--- config.mk ---
export PLATFORM = asap7
export DESIGN_NAME = mmu_dma_engine
export DESIGN_NICKNAME = d
export VERILOG_FILES = /design/src/rtl/mmu_dma_engine.sv
export SDC_FILE = /design/constraint.sdc
export NUM_CORES = 1
export LEC_CHECK = 0
export ABC_AREA = 1
export ABC_CLOCK_PERIOD_IN_PS = 550
export BUFFER_PORTS_ARGS = -buffer_cell BUFx2_ASAP7_75t_R
export CORE_MARGIN = 1
export CORE_UTILIZATION = 55
export CORNER = TC
export DETAILED_ROUTE_END_ITERATION = 12
export HOLD_SLACK_MARGIN = 15.0
export PLACE_DENSITY_LB_ADDON = 0.1
export SETUP_SLACK_MARGIN = 20.0
export SLEW_MARGIN = 20
export SYNTH_ARGS = -nofsm -noshare
export SYNTH_HDL_FRONTEND = slang
export SYNTH_SLANG_ARGS = --single-unit
--- constraint.sdc ---
# times in ps, capacitances in fF
create_clock -name clock -period 550 [get_ports clock]
set_clock_uncertainty 15 [all_clocks]
set_input_delay 27.5 -clock clock [delete_from_list [all_inputs] [get_ports clock]]
set_output_delay 27.5 -clock clock [all_outputs]
set_load 0.5 [all_outputs]
--- src/rtl/mmu_dma_engine.sv ---
// Block-copy DMA initiator for the single-port, word-addressed MMU bus.
// Optional fill mode (constant pattern writes) is enabled with `define DMA_FILL_EN.
module mmu_dma_engine #(
    parameter int READ_LATENCY = 1,
    parameter int LEN_WIDTH    = 16
) (
    input  logic                 clock,
    input  logic                 reset_n,
    input  logic                 start,
    input  logic [31:0]          src_addr,
    input  logic [31:0]          dst_addr,
    input  logic [LEN_WIDTH-1:0] length,
`ifdef DMA_FILL_EN
    input  logic                 fill_mode,
    input  logic [31:0]          fill_value,
`endif
    output logic                 busy,
    output logic                 done,
    output logic [31:0]          bus_address,
    output logic                 bus_mode,
    output logic [31:0]          bus_write_data,
    input  logic [31:0]          bus_read_data
);

    localparam int CW = (READ_LATENCY < 2) ? 1 : $clog2(READ_LATENCY + 1);

    localparam logic [2:0] S_IDLE  = 3'd0;
    localparam logic [2:0] S_READ  = 3'd1;
    localparam logic [2:0] S_WAIT  = 3'd2;
    localparam logic [2:0] S_WRITE = 3'd3;
    localparam logic [2:0] S_DONE  = 3'd4;

    logic [2:0]           state_q, state_d;
    logic [31:0]          src_ptr_q, src_ptr_d;
    logic [31:0]          dst_ptr_q, dst_ptr_d;
    logic [LEN_WIDTH-1:0] remaining_q, remaining_d;
    logic [CW-1:0]        wait_q, wait_d;
    logic [31:0]          data_q, data_d;
    logic                 fill_q, fill_d;

    logic                 busy_q, busy_d;
    logic                 done_q, done_d;
    logic [31:0]          addr_q, addr_d;
    logic                 mode_q, mode_d;
    logic [31:0]          wdata_q, wdata_d;

    // Transfer sequencing: next state, pointers, word counter and data latch.
    always_comb begin
        state_d     = state_q;
        src_ptr_d   = src_ptr_q;
        dst_ptr_d   = dst_ptr_q;
        remaining_d = remaining_q;
        wait_d      = wait_q;
        data_d      = data_q;
        fill_d      = fill_q;
        case (state_q)
            S_IDLE: begin
                if (start) begin
                    if (length != {LEN_WIDTH{1'b0}}) begin
                        src_ptr_d   = src_addr;
                        dst_ptr_d   = dst_addr;
                        remaining_d = length;
`ifdef DMA_FILL_EN
                        fill_d = fill_mode;
                        if (fill_mode) begin
                            data_d  = fill_value;
                            state_d = S_WRITE;
                        end else begin
                            state_d = S_READ;
                        end
`else
                        fill_d  = 1'b0;
                        state_d = S_READ;
`endif
                    end else begin
                        state_d = S_DONE;
                    end
                end else begin
                    state_d = S_IDLE;
                end
            end
            S_READ: begin
                wait_d  = CW'(READ_LATENCY);
                state_d = S_WAIT;
            end
            S_WAIT: begin
                // Last latency cycle: the MMU's registered read data is valid now.
                if (wait_q <= CW'(1)) begin
                    data_d  = bus_read_data;
                    state_d = S_WRITE;
                end else begin
                    wait_d  = wait_q - CW'(1);
                    state_d = S_WAIT;
                end
            end
            S_WRITE: begin
                src_ptr_d   = src_ptr_q + 32'd1;
                dst_ptr_d   = dst_ptr_q + 32'd1;
                remaining_d = remaining_q - LEN_WIDTH'(1);
                if (remaining_q == LEN_WIDTH'(1)) begin
                    state_d = S_DONE;
                end else if (fill_q) begin
                    state_d = S_WRITE;
                end else begin
                    state_d = S_READ;
                end
            end
            S_DONE: begin
                state_d = S_IDLE;
            end
            default: begin
                state_d = S_IDLE;
            end
        endcase
    end

    // Bus and status outputs are decoded from the next state so they register with it.
    always_comb begin
        busy_d  = 1'b0;
        done_d  = 1'b0;
        mode_d  = 1'b0;
        addr_d  = 32'h0000_0000;
        wdata_d = wdata_q;
        case (state_d)
            S_READ, S_WAIT: begin
                busy_d = 1'b1;
                addr_d = src_ptr_d;
            end
            S_WRITE: begin
                busy_d  = 1'b1;
                mode_d  = 1'b1;
                addr_d  = dst_ptr_d;
                wdata_d = data_d;
            end
            S_DONE: begin
                done_d = 1'b1;
            end
            default: begin
                busy_d = 1'b0;
            end
        endcase
    end

    // State and output registers; reset abandons any transfer and drops bus_mode at once.
    always_ff @(posedge clock or negedge reset_n) begin
        if (!reset_n) begin
            state_q     <= S_IDLE;
            src_ptr_q   <= 32'h0000_0000;
            dst_ptr_q   <= 32'h0000_0000;
            remaining_q <= {LEN_WIDTH{1'b0}};
            wait_q      <= {CW{1'b0}};
            data_q      <= 32'h0000_0000;
            fill_q      <= 1'b0;
            busy_q      <= 1'b0;
            done_q      <= 1'b0;
            addr_q      <= 32'h0000_0000;
            mode_q      <= 1'b0;
            wdata_q     <= 32'h0000_0000;
        end else begin
            state_q     <= state_d;
            src_ptr_q   <= src_ptr_d;
            dst_ptr_q   <= dst_ptr_d;
            remaining_q <= remaining_d;
            wait_q      <= wait_d;
            data_q      <= data_d;
            fill_q      <= fill_d;
            busy_q      <= busy_d;
            done_q      <= done_d;
            addr_q      <= addr_d;
            mode_q      <= mode_d;
            wdata_q     <= wdata_d;
        end
    end

    assign busy           = busy_q;
    assign done           = done_q;
    assign bus_address    = addr_q;
    assign bus_mode       = mode_q;
    assign bus_write_data = wdata_q;

endmodule

==> results.py, run 1 <==
metrics = {
    "pwr": {
        "power_mw": 2.20,
        "ir_worst_vdd_mv": 5.55,
        "sequentialPowerShare": 0.300,
        "swShare": 0.443,
        "p_sw_mw": 0.977,
        "clock_power_share": 0.144,
        "power.internal_mw": 1.23,
        "p_leak_nw": 149,
        "p_comb_frac": 0.556,
        "power.density_nw_per_um2": 10800,
    },
    "layout": {
        "antenna_cells": 0,
        "final_util": 0.775,
        "final_cell_mix": "BUFx2 (598), NAND2x1 (192), NOR2x1 (180)",
        "area_growth_pct": 39.5,
        "fin_area_um2": 205,
        "drive_gt1_frac": 0.385,
        "layout.cells.non_filler": 2033,
        "finalNetCount": 2015,
        "final_common_cell": "BUFx2",
    },
    "critical_path": {
        "crit_chain": "AND3x4 -> NAND2x2 -> INVx2 -> OAI21x1 -> BUFx3 -> AO31x2 -> INVx2 -> OAI21x1 -> NAND2x1 -> BUFx2",
        "r2r_cells": 10,
        "crit_path_start_kind": "flip-flop",
        "cp_max_fo": 24,
        "endpoint_kind": "flip-flop",
        "slowest_delay_ps": 77,
        "critical_path_class": "reg2reg",
        "cpMaxStageDelayCell": "DFFASRHQNx1",
        "cp_data_arrival_time_ps": 510,
        "cp.required_ps": 601,
    },
    "yosys": {
        "synth.distinct_cells": 35,
        "syn_avg_cell_area_um2": 0.126,
        "ys_seq_elements": 150,
        "yosysSeqAreaShare": 0.387,
        "syn-cell-area_um2": 147,
        "synth_warnings": 1,
        "synth_flop_cell": "DFFASRHQNx1",
        "syn_inst": 1167,
        "async_flop_share": 1.00,
    },
    "min_path": {
        "hold_class": "in2reg",
        "whs_path_depth": 7,
    },
    "global_route": {
        "grt_pass1_vias": 11900,
        "grt_max_degree": 82,
        "grt_pass1_wl_um": 5750,
        "grt_usage": 0.131,
        "grt-ovfl-total": 0,
    },
    "sta": {
        "hold_viol_final": 0,
        "clock.fmax_mhz": 2180,
        "post-route-period-util": 0.834,
        "fin_ws_ps": 91.3,
        "whs_ps": 16.9,
        "drv_slew": 0,
        "max-slew-margin-rel": 0.383,
        "period_minus_slack_ps": 459,
        "setup_violations": 0,
        "fin_tns_setup_ps": 0,
        "rsz0062_at_grt": "false",
        "worst_slew_pin_slew_ps": 198,
    },
    "cts": {
        "cts-htree-levels": 4,
        "clk_latency_ps": 88,
        "cts_setup_buffers": 0,
        "hold_buffers": 324,
        "numCtsBuffers": 17,
        "cts.path.max_buffers": 2,
        "cts_root_buf": "BUFx4",
        "tritoncts": "done",
        "numClockSinks": 150,
        "clkTransAtPathRegs_ps": 20,
    },
    "drt": {
        "dr_wl_m3_um": 1930,
        "first_pass_iters": 4,
        "vias": 12900,
        "route.m4.wl_um": 376,
        "wl_m2_um": 1290,
        "remaining_drc_errors": 0,
        "vias_per_cell": 6.35,
        "drt_iter0_markers": 278,
        "ant_nets": 0,
        "drt_wl_total_um": 3710,
        "wire_per_inst_um": 1.83,
    },
    "place": {
        "dp_slack_ps": 110,
        "place_congestion": 0.587,
        "place_area_um2": 167,
        "post-place-cells": 1580,
        "io_buffer_count": 181,
        "hpwlAfterDp_um": 2450,
    },
    "floorplan": {
        "die_area_um2": 336,
        "die_w_um": 18.3,
        "start_util": 0.555,
        "io-pin-count": 182,
        "core_area_um2": 264,
        "die_h_um": 18.3,
        "num_rows": 60,
    },
    "run": {
        "maxCapViolations": 0,
    },
    "outcome": {
        "status": "finished, final reports clean",
    },
}
power groups by stage:
stage | Combinational, mW | Sequential (mW) | Clock (mW)
2_1_floorplan | 0.869 | 0.638 | 0
6_report | 1.23 | 0.662 | 0.317
3_3_place_gp | 1.01 | 0.664 | 0
3_5_place_dp | 1.01 | 0.666 | 0
5_1_grt | 1.28 | 0.670 | 0.329
4_1_cts | 1.19 | 0.659 | 0.319
state kept, by name, summed over array words and instances (netlist names):
name            cells
bus_address        32
bus_mode            1
bus_write_data     32
busy                1
done                1
dst_ptr_q          32
remaining_q        16
src_ptr_q          32
state_q             3
synthesized netlist by cell type (3+ instances only):
cell type	n	share of area
BUFx2	31	0.015
NAND2x1	192	0.11
AO21x1	67	0.040
XOR2x2	5	0.0055
OAI21x1	128	0.10
AO22x1	4	0.0036
OA21x2	9	0.0063
INVx1	173	0.052
OAI22x1	3	0.0030
NOR2x1	180	0.11
OR3x1	8	0.0048
AOI21x1	29	0.023
AOI22x1	8	0.0079
NOR3x1	9	0.0098
NAND3x1	11	0.012
AND3x1	54	0.032
OR2x2	33	0.020
INVx2	3	0.0012
AOI221x1	4	0.0056
DFFASRHQNx1	150	0.39
AND2x2	35	0.021
BUFx3	12	0.0072
metal layers:
layer / vias up / share of wire / global-route usage
M1: 4982 / - / -
M3: 871 / 0.52 / 0.278
M6: 0 / 0 / 0
M2: 6917 / 0.35 / 0.304
M5: 0 / 0.032 / 0.0310
M4: 133 / 0.10 / 0.0265
M7: - / 0 / 0
critical path: cells and delay by family (launching register included):
| family | cells | cell delay, ps |
|---|---|---|
| flip-flops | 1 | 77 |
| buffers and inverters | 4 | 143 |
| AND/OR/NAND/NOR | 3 | 70 |
| AO/OA/AOI/OAI | 3 | 117 |
worst paths after layout:
path,startpoint,endpoint,slack (ps)
max,state_q[1],bus_address[25],91
min,dst_addr[22],dst_ptr_q[22],17
max reg2reg,state_q[1],bus_address[25],91
min reg2reg,remaining_q[1],remaining_q[1],60
max in group asynchronous,reset_n,remaining_q[3],414
min in group asynchronous,reset_n,bus_address[31],24
cell type report:
type	instances	area (um^2)
multi-input cells	793	78.1
repair buffers	612	45.3
flip-flops and latches	150	56.9
inverters	176	7.74
clock inverters	15	3.22
fillers	1333	59.5
tie cells	150	6.56
well taps	120	3.50
clock buffers	17	3.37
cells by family after synthesis:
family | after synthesis | synth area share
other | 1 | 0.000298
AOI/OAI and AO/OA | 259 | 0.199
DFF | 150 | 0.387
xor gates and xnor gates | 7 | 0.00765
buffers and inverters | 223 | 0.0798
and+or+nand+nor | 527 | 0.326
Note: power is estimated with default switching activity, not from simulation.
==> run 2, diff against run 1 <==
- ABC_CLOCK_PERIOD_IN_PS: 550 -> 431
- clock period: 550 -> 431 ps (I/O delays scaled with it)
==> results.py, run 2 (synthesized netlist as in run 1, its figures left out) <==
metrics = {
    "critical_path": {
        "r2r_setup_slack_ps": 31,
        "endpoint_kind": "flip-flop",
        "cp.required_ps": 480,
        "crit_path_start_kind": "flip-flop",
        "critical_path_class": "reg2reg",
        "cp_data_arrival_time_ps": 450,
        "cp_max_fo": 78,
    },
    "outcome": {
        "status": "finished, final reports clean",
    },
    "sta": {
        "worst_slew_pin_slew_ps": 215,
        "rsz0062_at_grt": "true",
        "whs_ps": 15.4,
        "setup_violations": 0,
        "max-slew-margin-rel": 0.327,
        "clock.fmax_mhz": 2500,
        "fin_tns_setup_ps": 0,
        "drv_slew": 0,
        "hold_viol_final": 0,
        "period_minus_slack_ps": 400,
        "post-route-period-util": 0.929,
    },
    "global_route": {
        "grt-ovfl-total": 0,
        "grt_pass1_wl_um": 5900,
        "grt_usage": 0.135,
        "grt_max_degree": 79,
        "grt_pass1_vias": 11900,
    },
    "cts": {
        "numCtsBuffers": 17,
        "cts.path.max_buffers": 2,
        "clk_latency_ps": 88,
        "clkTransAtPathRegs_ps": 20,
        "tritoncts": "done",
        "cts_root_buf": "BUFx4",
        "cts-htree-levels": 4,
        "numClockSinks": 150,
    },
    "layout": {
        "final_common_cell": "BUFx2",
        "drive_gt1_frac": 0.403,
        "layout.cells.non_filler": 2089,
        "fin_area_um2": 209,
        "area_growth_pct": 42.5,
        "finalNetCount": 2071,
        "final_util": 0.791,
        "antenna_cells": 0,
        "final_cell_mix": "BUFx2 (650), NAND2x1 (191), NOR2x1 (180)",
    },
    "pwr": {
        "p_leak_nw": 154,
        "power.density_nw_per_um2": 13900,
        "p_sw_mw": 1.28,
        "ir_worst_vdd_mv": 7.95,
        "power.internal_mw": 1.62,
        "swShare": 0.442,
        "p_comb_frac": 0.566,
        "sequentialPowerShare": 0.292,
        "clock_power_share": 0.142,
    },
    "run": {
        "maxCapViolations": 0,
    },
    "floorplan": {
        "die_w_um": 18.3,
        "core_area_um2": 264,
        "die_area_um2": 336,
        "die_h_um": 18.3,
        "start_util": 0.555,
        "io-pin-count": 182,
        "num_rows": 60,
    },
    "place": {
        "place_area_um2": 168,
        "io_buffer_count": 181,
        "post-place-cells": 1587,
        "place_congestion": 0.591,
        "hpwlAfterDp_um": 2530,
    },
    "drt": {
        "wire_per_inst_um": 1.87,
        "drt_iter0_markers": 278,
        "wl_m2_um": 1310,
        "first_pass_iters": 4,
        "vias": 13200,
        "remaining_drc_errors": 0,
        "ant_nets": 0,
        "dr_wl_m3_um": 2040,
        "route.m4.wl_um": 422,
        "drt_wl_total_um": 3900,
        "vias_per_cell": 6.31,
    },
    "min_path": {
        "hold_class": "in2reg",
    },
}
-- run 2: cell types whose count changed in the layout (fill, tap and decap cells not counted), sizes merged --
cell,change
BUF,+56
INV,-1
CKINVDC,+1
-- run 2: path summary, 6_finish.rpt --
path | start | endpoint | depth (start not counted)
worst max-delay path | state_q[1] | bus_address[15] | 11
worst min-delay path | dst_addr[18] | bus_address[18] | 8
worst max register to register | state_q[1] | bus_address[15] | 11
worst min register to register | remaining_q[1] | remaining_q[1] | 2
max in group asynchronous | reset_n | dst_ptr_q[13] | 5
min in group asynchronous | reset_n | bus_write_data[3] | 6
-- run 2: metrics by stage --
step,power [mW],setup WS [ps]
floorplan,1.92,104
global placement,2.15,65.2
detailed placement,2.17,59.0
CTS,2.80,30.5
global route,2.99,22.6
finish,2.90,30.7
-- run 2: what timing repair did --
action,4_1_cts,5_1_grt
setup buffers,0,0
hold buffers,327,143
gates resized for setup,0,2
hold endpoints to repair,253,74
endpoints found under the setup margin,0,3
-- run 2: final cells by class --
cell class | count | area (um^2)
multi-input cells | 793 | 78.2
flip-flops and latches | 150 | 56.9
fillers | 1262 | 55.1
repair buffers | 668 | 49.5
inverters | 176 | 7.74
tie cells | 150 | 6.56
well taps | 120 | 3.50
clock inverters | 15 | 3.40
clock buffers | 17 | 3.37
-- run 2: power groups by stage --
stage	combinational (mW)	sequential [mW]	clock (mW)
5_1_grt	1.71	0.858	0.425
3_3_place_gp	1.30	0.852	0
3_5_place_dp	1.31	0.853	0
2_1_floorplan	1.11	0.815	0
6_report	1.64	0.847	0.411
4_1_cts	1.55	0.844	0.410
-- run 2: routing by layer --
layer / global-route usage / share of wire / up-vias
M7: 0 / 0 / -
M6: 0 / 0 / 0
M5: 0.0351 / 0.032 / 0
M4: 0.0262 / 0.11 / 148
M3: 0.285 / 0.52 / 917
M2: 0.315 / 0.34 / 7015
M1: - / - / 5094
-- run 2: critical path, cell delays in order (launching register included) --
cell         delay, ps
DFFASRHQNx1         77
AND3x4              41
NAND2x2             14
AOI21x1             19
BUFx8               61
AND2x2              39
BUFx2               19
NOR2x1              10
BUFx2               20
NAND2x1             15
NAND2x1             13
NAND2x1             13
==> run 3, diff against run 2 <==
- CORE_ASPECT_RATIO: unset -> 0.75
==> results.py, run 3 (synthesized netlist as in run 1, its figures left out) <==
metrics = {
    "min_path": {
        "holdPathEnd": "src_ptr_q[4]",
        "hold_class": "in2reg",
        "whs_path_depth": 7,
        "holdCritStartpoint": "src_addr[4]",
    },
    "cts": {
        "tritoncts": "done",
        "clk_latency_ps": 89,
        "cts.path.max_buffers": 2,
        "cts_root_buf": "BUFx4",
        "numCtsBuffers": 17,
        "clkTransAtPathRegs_ps": 21,
        "cts-htree-levels": 4,
        "numClockSinks": 150,
        "cts_setup_buffers": 0,
    },
    "critical_path": {
        "r2r_setup_slack_ps": 32,
        "crit_family": "buffers and inverters",
        "slowest_delay_ps": 80,
        "r2r-start": "state_q[1]",
        "cpMaxStageDelayCell": "DFFASRHQNx1",
        "crit_path_start_kind": "flip-flop",
        "crit_chain": "AND3x4 -> NAND2x2 -> AOI21x1 -> BUFx8 -> NAND2x1 -> BUFx2 -> OAI21x1 -> BUFx2 -> OAI21x1 -> OAI21x1 -> BUFx2",
        "regToRegEndpoint": "bus_address[30]",
        "path_buf_inv": 4,
        "cp.required_ps": 497,
        "cp_num_cells": 11,
        "r2r_cells": 11,
        "cp_max_fo": 64,
        "endpoint_kind": "flip-flop",
        "cp_data_arrival_time_ps": 466,
        "critical_path_class": "reg2reg",
    },
    "global_route": {
        "grt_pass1_wl_um": 5950,
        "grt-ovfl-total": 0,
        "grt_pass1_vias": 12000,
        "grt_usage": 0.139,
        "grt_max_degree": 65,
    },
    "place": {
        "place_congestion": 0.588,
        "io_buffer_count": 181,
        "hpwlAfterDp_um": 2630,
    },
    "sta": {
        "hold_viol_final": 0,
        "setup_violations": 0,
        "rsz0062_at_grt": "false",
        "clock.fmax_mhz": 2500,
        "max-slew-margin-rel": 0.503,
        "fin_tns_setup_ps": 0,
        "worst_slew_pin_slew_ps": 159,
        "period_minus_slack_ps": 399,
        "drv_slew": 0,
        "post-route-period-util": 0.926,
    },
    "drt": {
        "drt_wl_total_um": 4030,
        "wire_per_inst_um": 1.94,
        "drt_iter0_markers": 245,
        "vias": 13400,
        "ant_nets": 0,
        "remaining_drc_errors": 0,
        "first_pass_iters": 4,
        "vias_per_cell": 6.44,
    },
    "pwr": {
        "power_mw": 2.89,
        "power.density_nw_per_um2": 13900,
        "ir_worst_vdd_mv": 6.07,
        "p_leak_nw": 154,
    },
    "floorplan": {
        "num_rows": 52,
        "core_area_um2": 264,
        "die_area_um2": 337,
        "io-pin-count": 182,
        "die_h_um": 16.1,
        "die_w_um": 20.9,
        "start_util": 0.556,
    },
    "run": {
        "maxCapViolations": 0,
    },
    "layout": {
        "filler_cell_count": 1295,
        "final_common_cell": "BUFx2",
        "final_cell_mix": "BUFx2 (652), NAND2x1 (191), NOR2x1 (180)",
        "finalNetCount": 2075,
        "drive_gt1_frac": 0.404,
        "area_growth_pct": 42.0,
        "antenna_cells": 0,
    },
    "outcome": {
        "status": "finished, final reports clean",
    },
}
run 3: changes by cell type in the layout (fill, tap and decap cells not counted), moves of 3 or more:
cell,delta
CKINVDCx10,-3
BUFx3,+3
CKINVDCx5p33,+4
INVx6,+3
run 3: worst register-to-register path: cells and delay by family (launching register included):
kind | cells | stage delay (ps)
buffers and inverters | 4 | 119
AOI/OAI and AO/OA | 4 | 58
DFF | 1 | 80
and+or+nand+nor | 3 | 121
run 3: what timing repair did:
item                                    4_1_cts  5_1_grt
hold buffers                                322      151
endpoints found under the setup margin        0        2
endpoints found under the hold margin       232       78
run 3: stage by stage:
step                      utilization  hold slack, ps  setup WS (ps)  std cells  cell area (um^2)
after global placement          0.635            30.9           76.5       1572               167
after detailed placement        0.635            30.5           69.0       1572               167
final                           0.790            14.3           31.7       2077               208
after floorplan                     -           -14.6            104       1316               153
after global routing            0.790            15.0           21.2       2077               208
after CTS                       0.748           -37.4           36.7       1926               197
run 3: final cells by class:
cell class / count / area (um^2) / area share
clock inverter: 14 / 2.64 / 0.0127
tie: 150 / 6.56 / 0.0315
multi-input combinational: 793 / 78.2 / 0.375
clock buffer: 18 / 3.54 / 0.0170
sequential: 150 / 56.9 / 0.273
inverter: 176 / 7.74 / 0.0372
timing repair buffer: 672 / 49.8 / 0.239
tap: 104 / 3.03 / 0.0146
run 3: worst max-delay path by stage:
stage,from,end,slack [ps]
2_1_floorplan,dst_ptr_q[0],bus_address[23],104
3_3_place_gp,state_q[1],remaining_q[4],77
3_5_place_dp,state_q[1],remaining_q[4],69
4_1_cts,state_q[1],remaining_q[4],37
5_1_grt,state_q[1],bus_address[15],21
6_report,state_q[1],bus_address[30],32
run 3: power breakdown:
group / total, mW / switching [mW] / internal (mW) / leakage (nW)
Combinational: 1.65 / 0.887 / 0.759 / 122
Clock: 0.392 / 0.199 / 0.193 / 7.34
Sequential: 0.850 / 0.188 / 0.662 / 24.9
Total: 2.89 / 1.27 / 1.61 / 154
run 3: metal layers:
layer  track usage  wire, um  part of all wire  vias up
M3           0.277      1970              0.49     1045
M2           0.330      1370              0.34     7081
M1               -         -                 -     5102
M7               0         0                 0        -
M6               0         0                 0        0
M4          0.0428       564              0.14      140
M5          0.0348       126             0.031        0
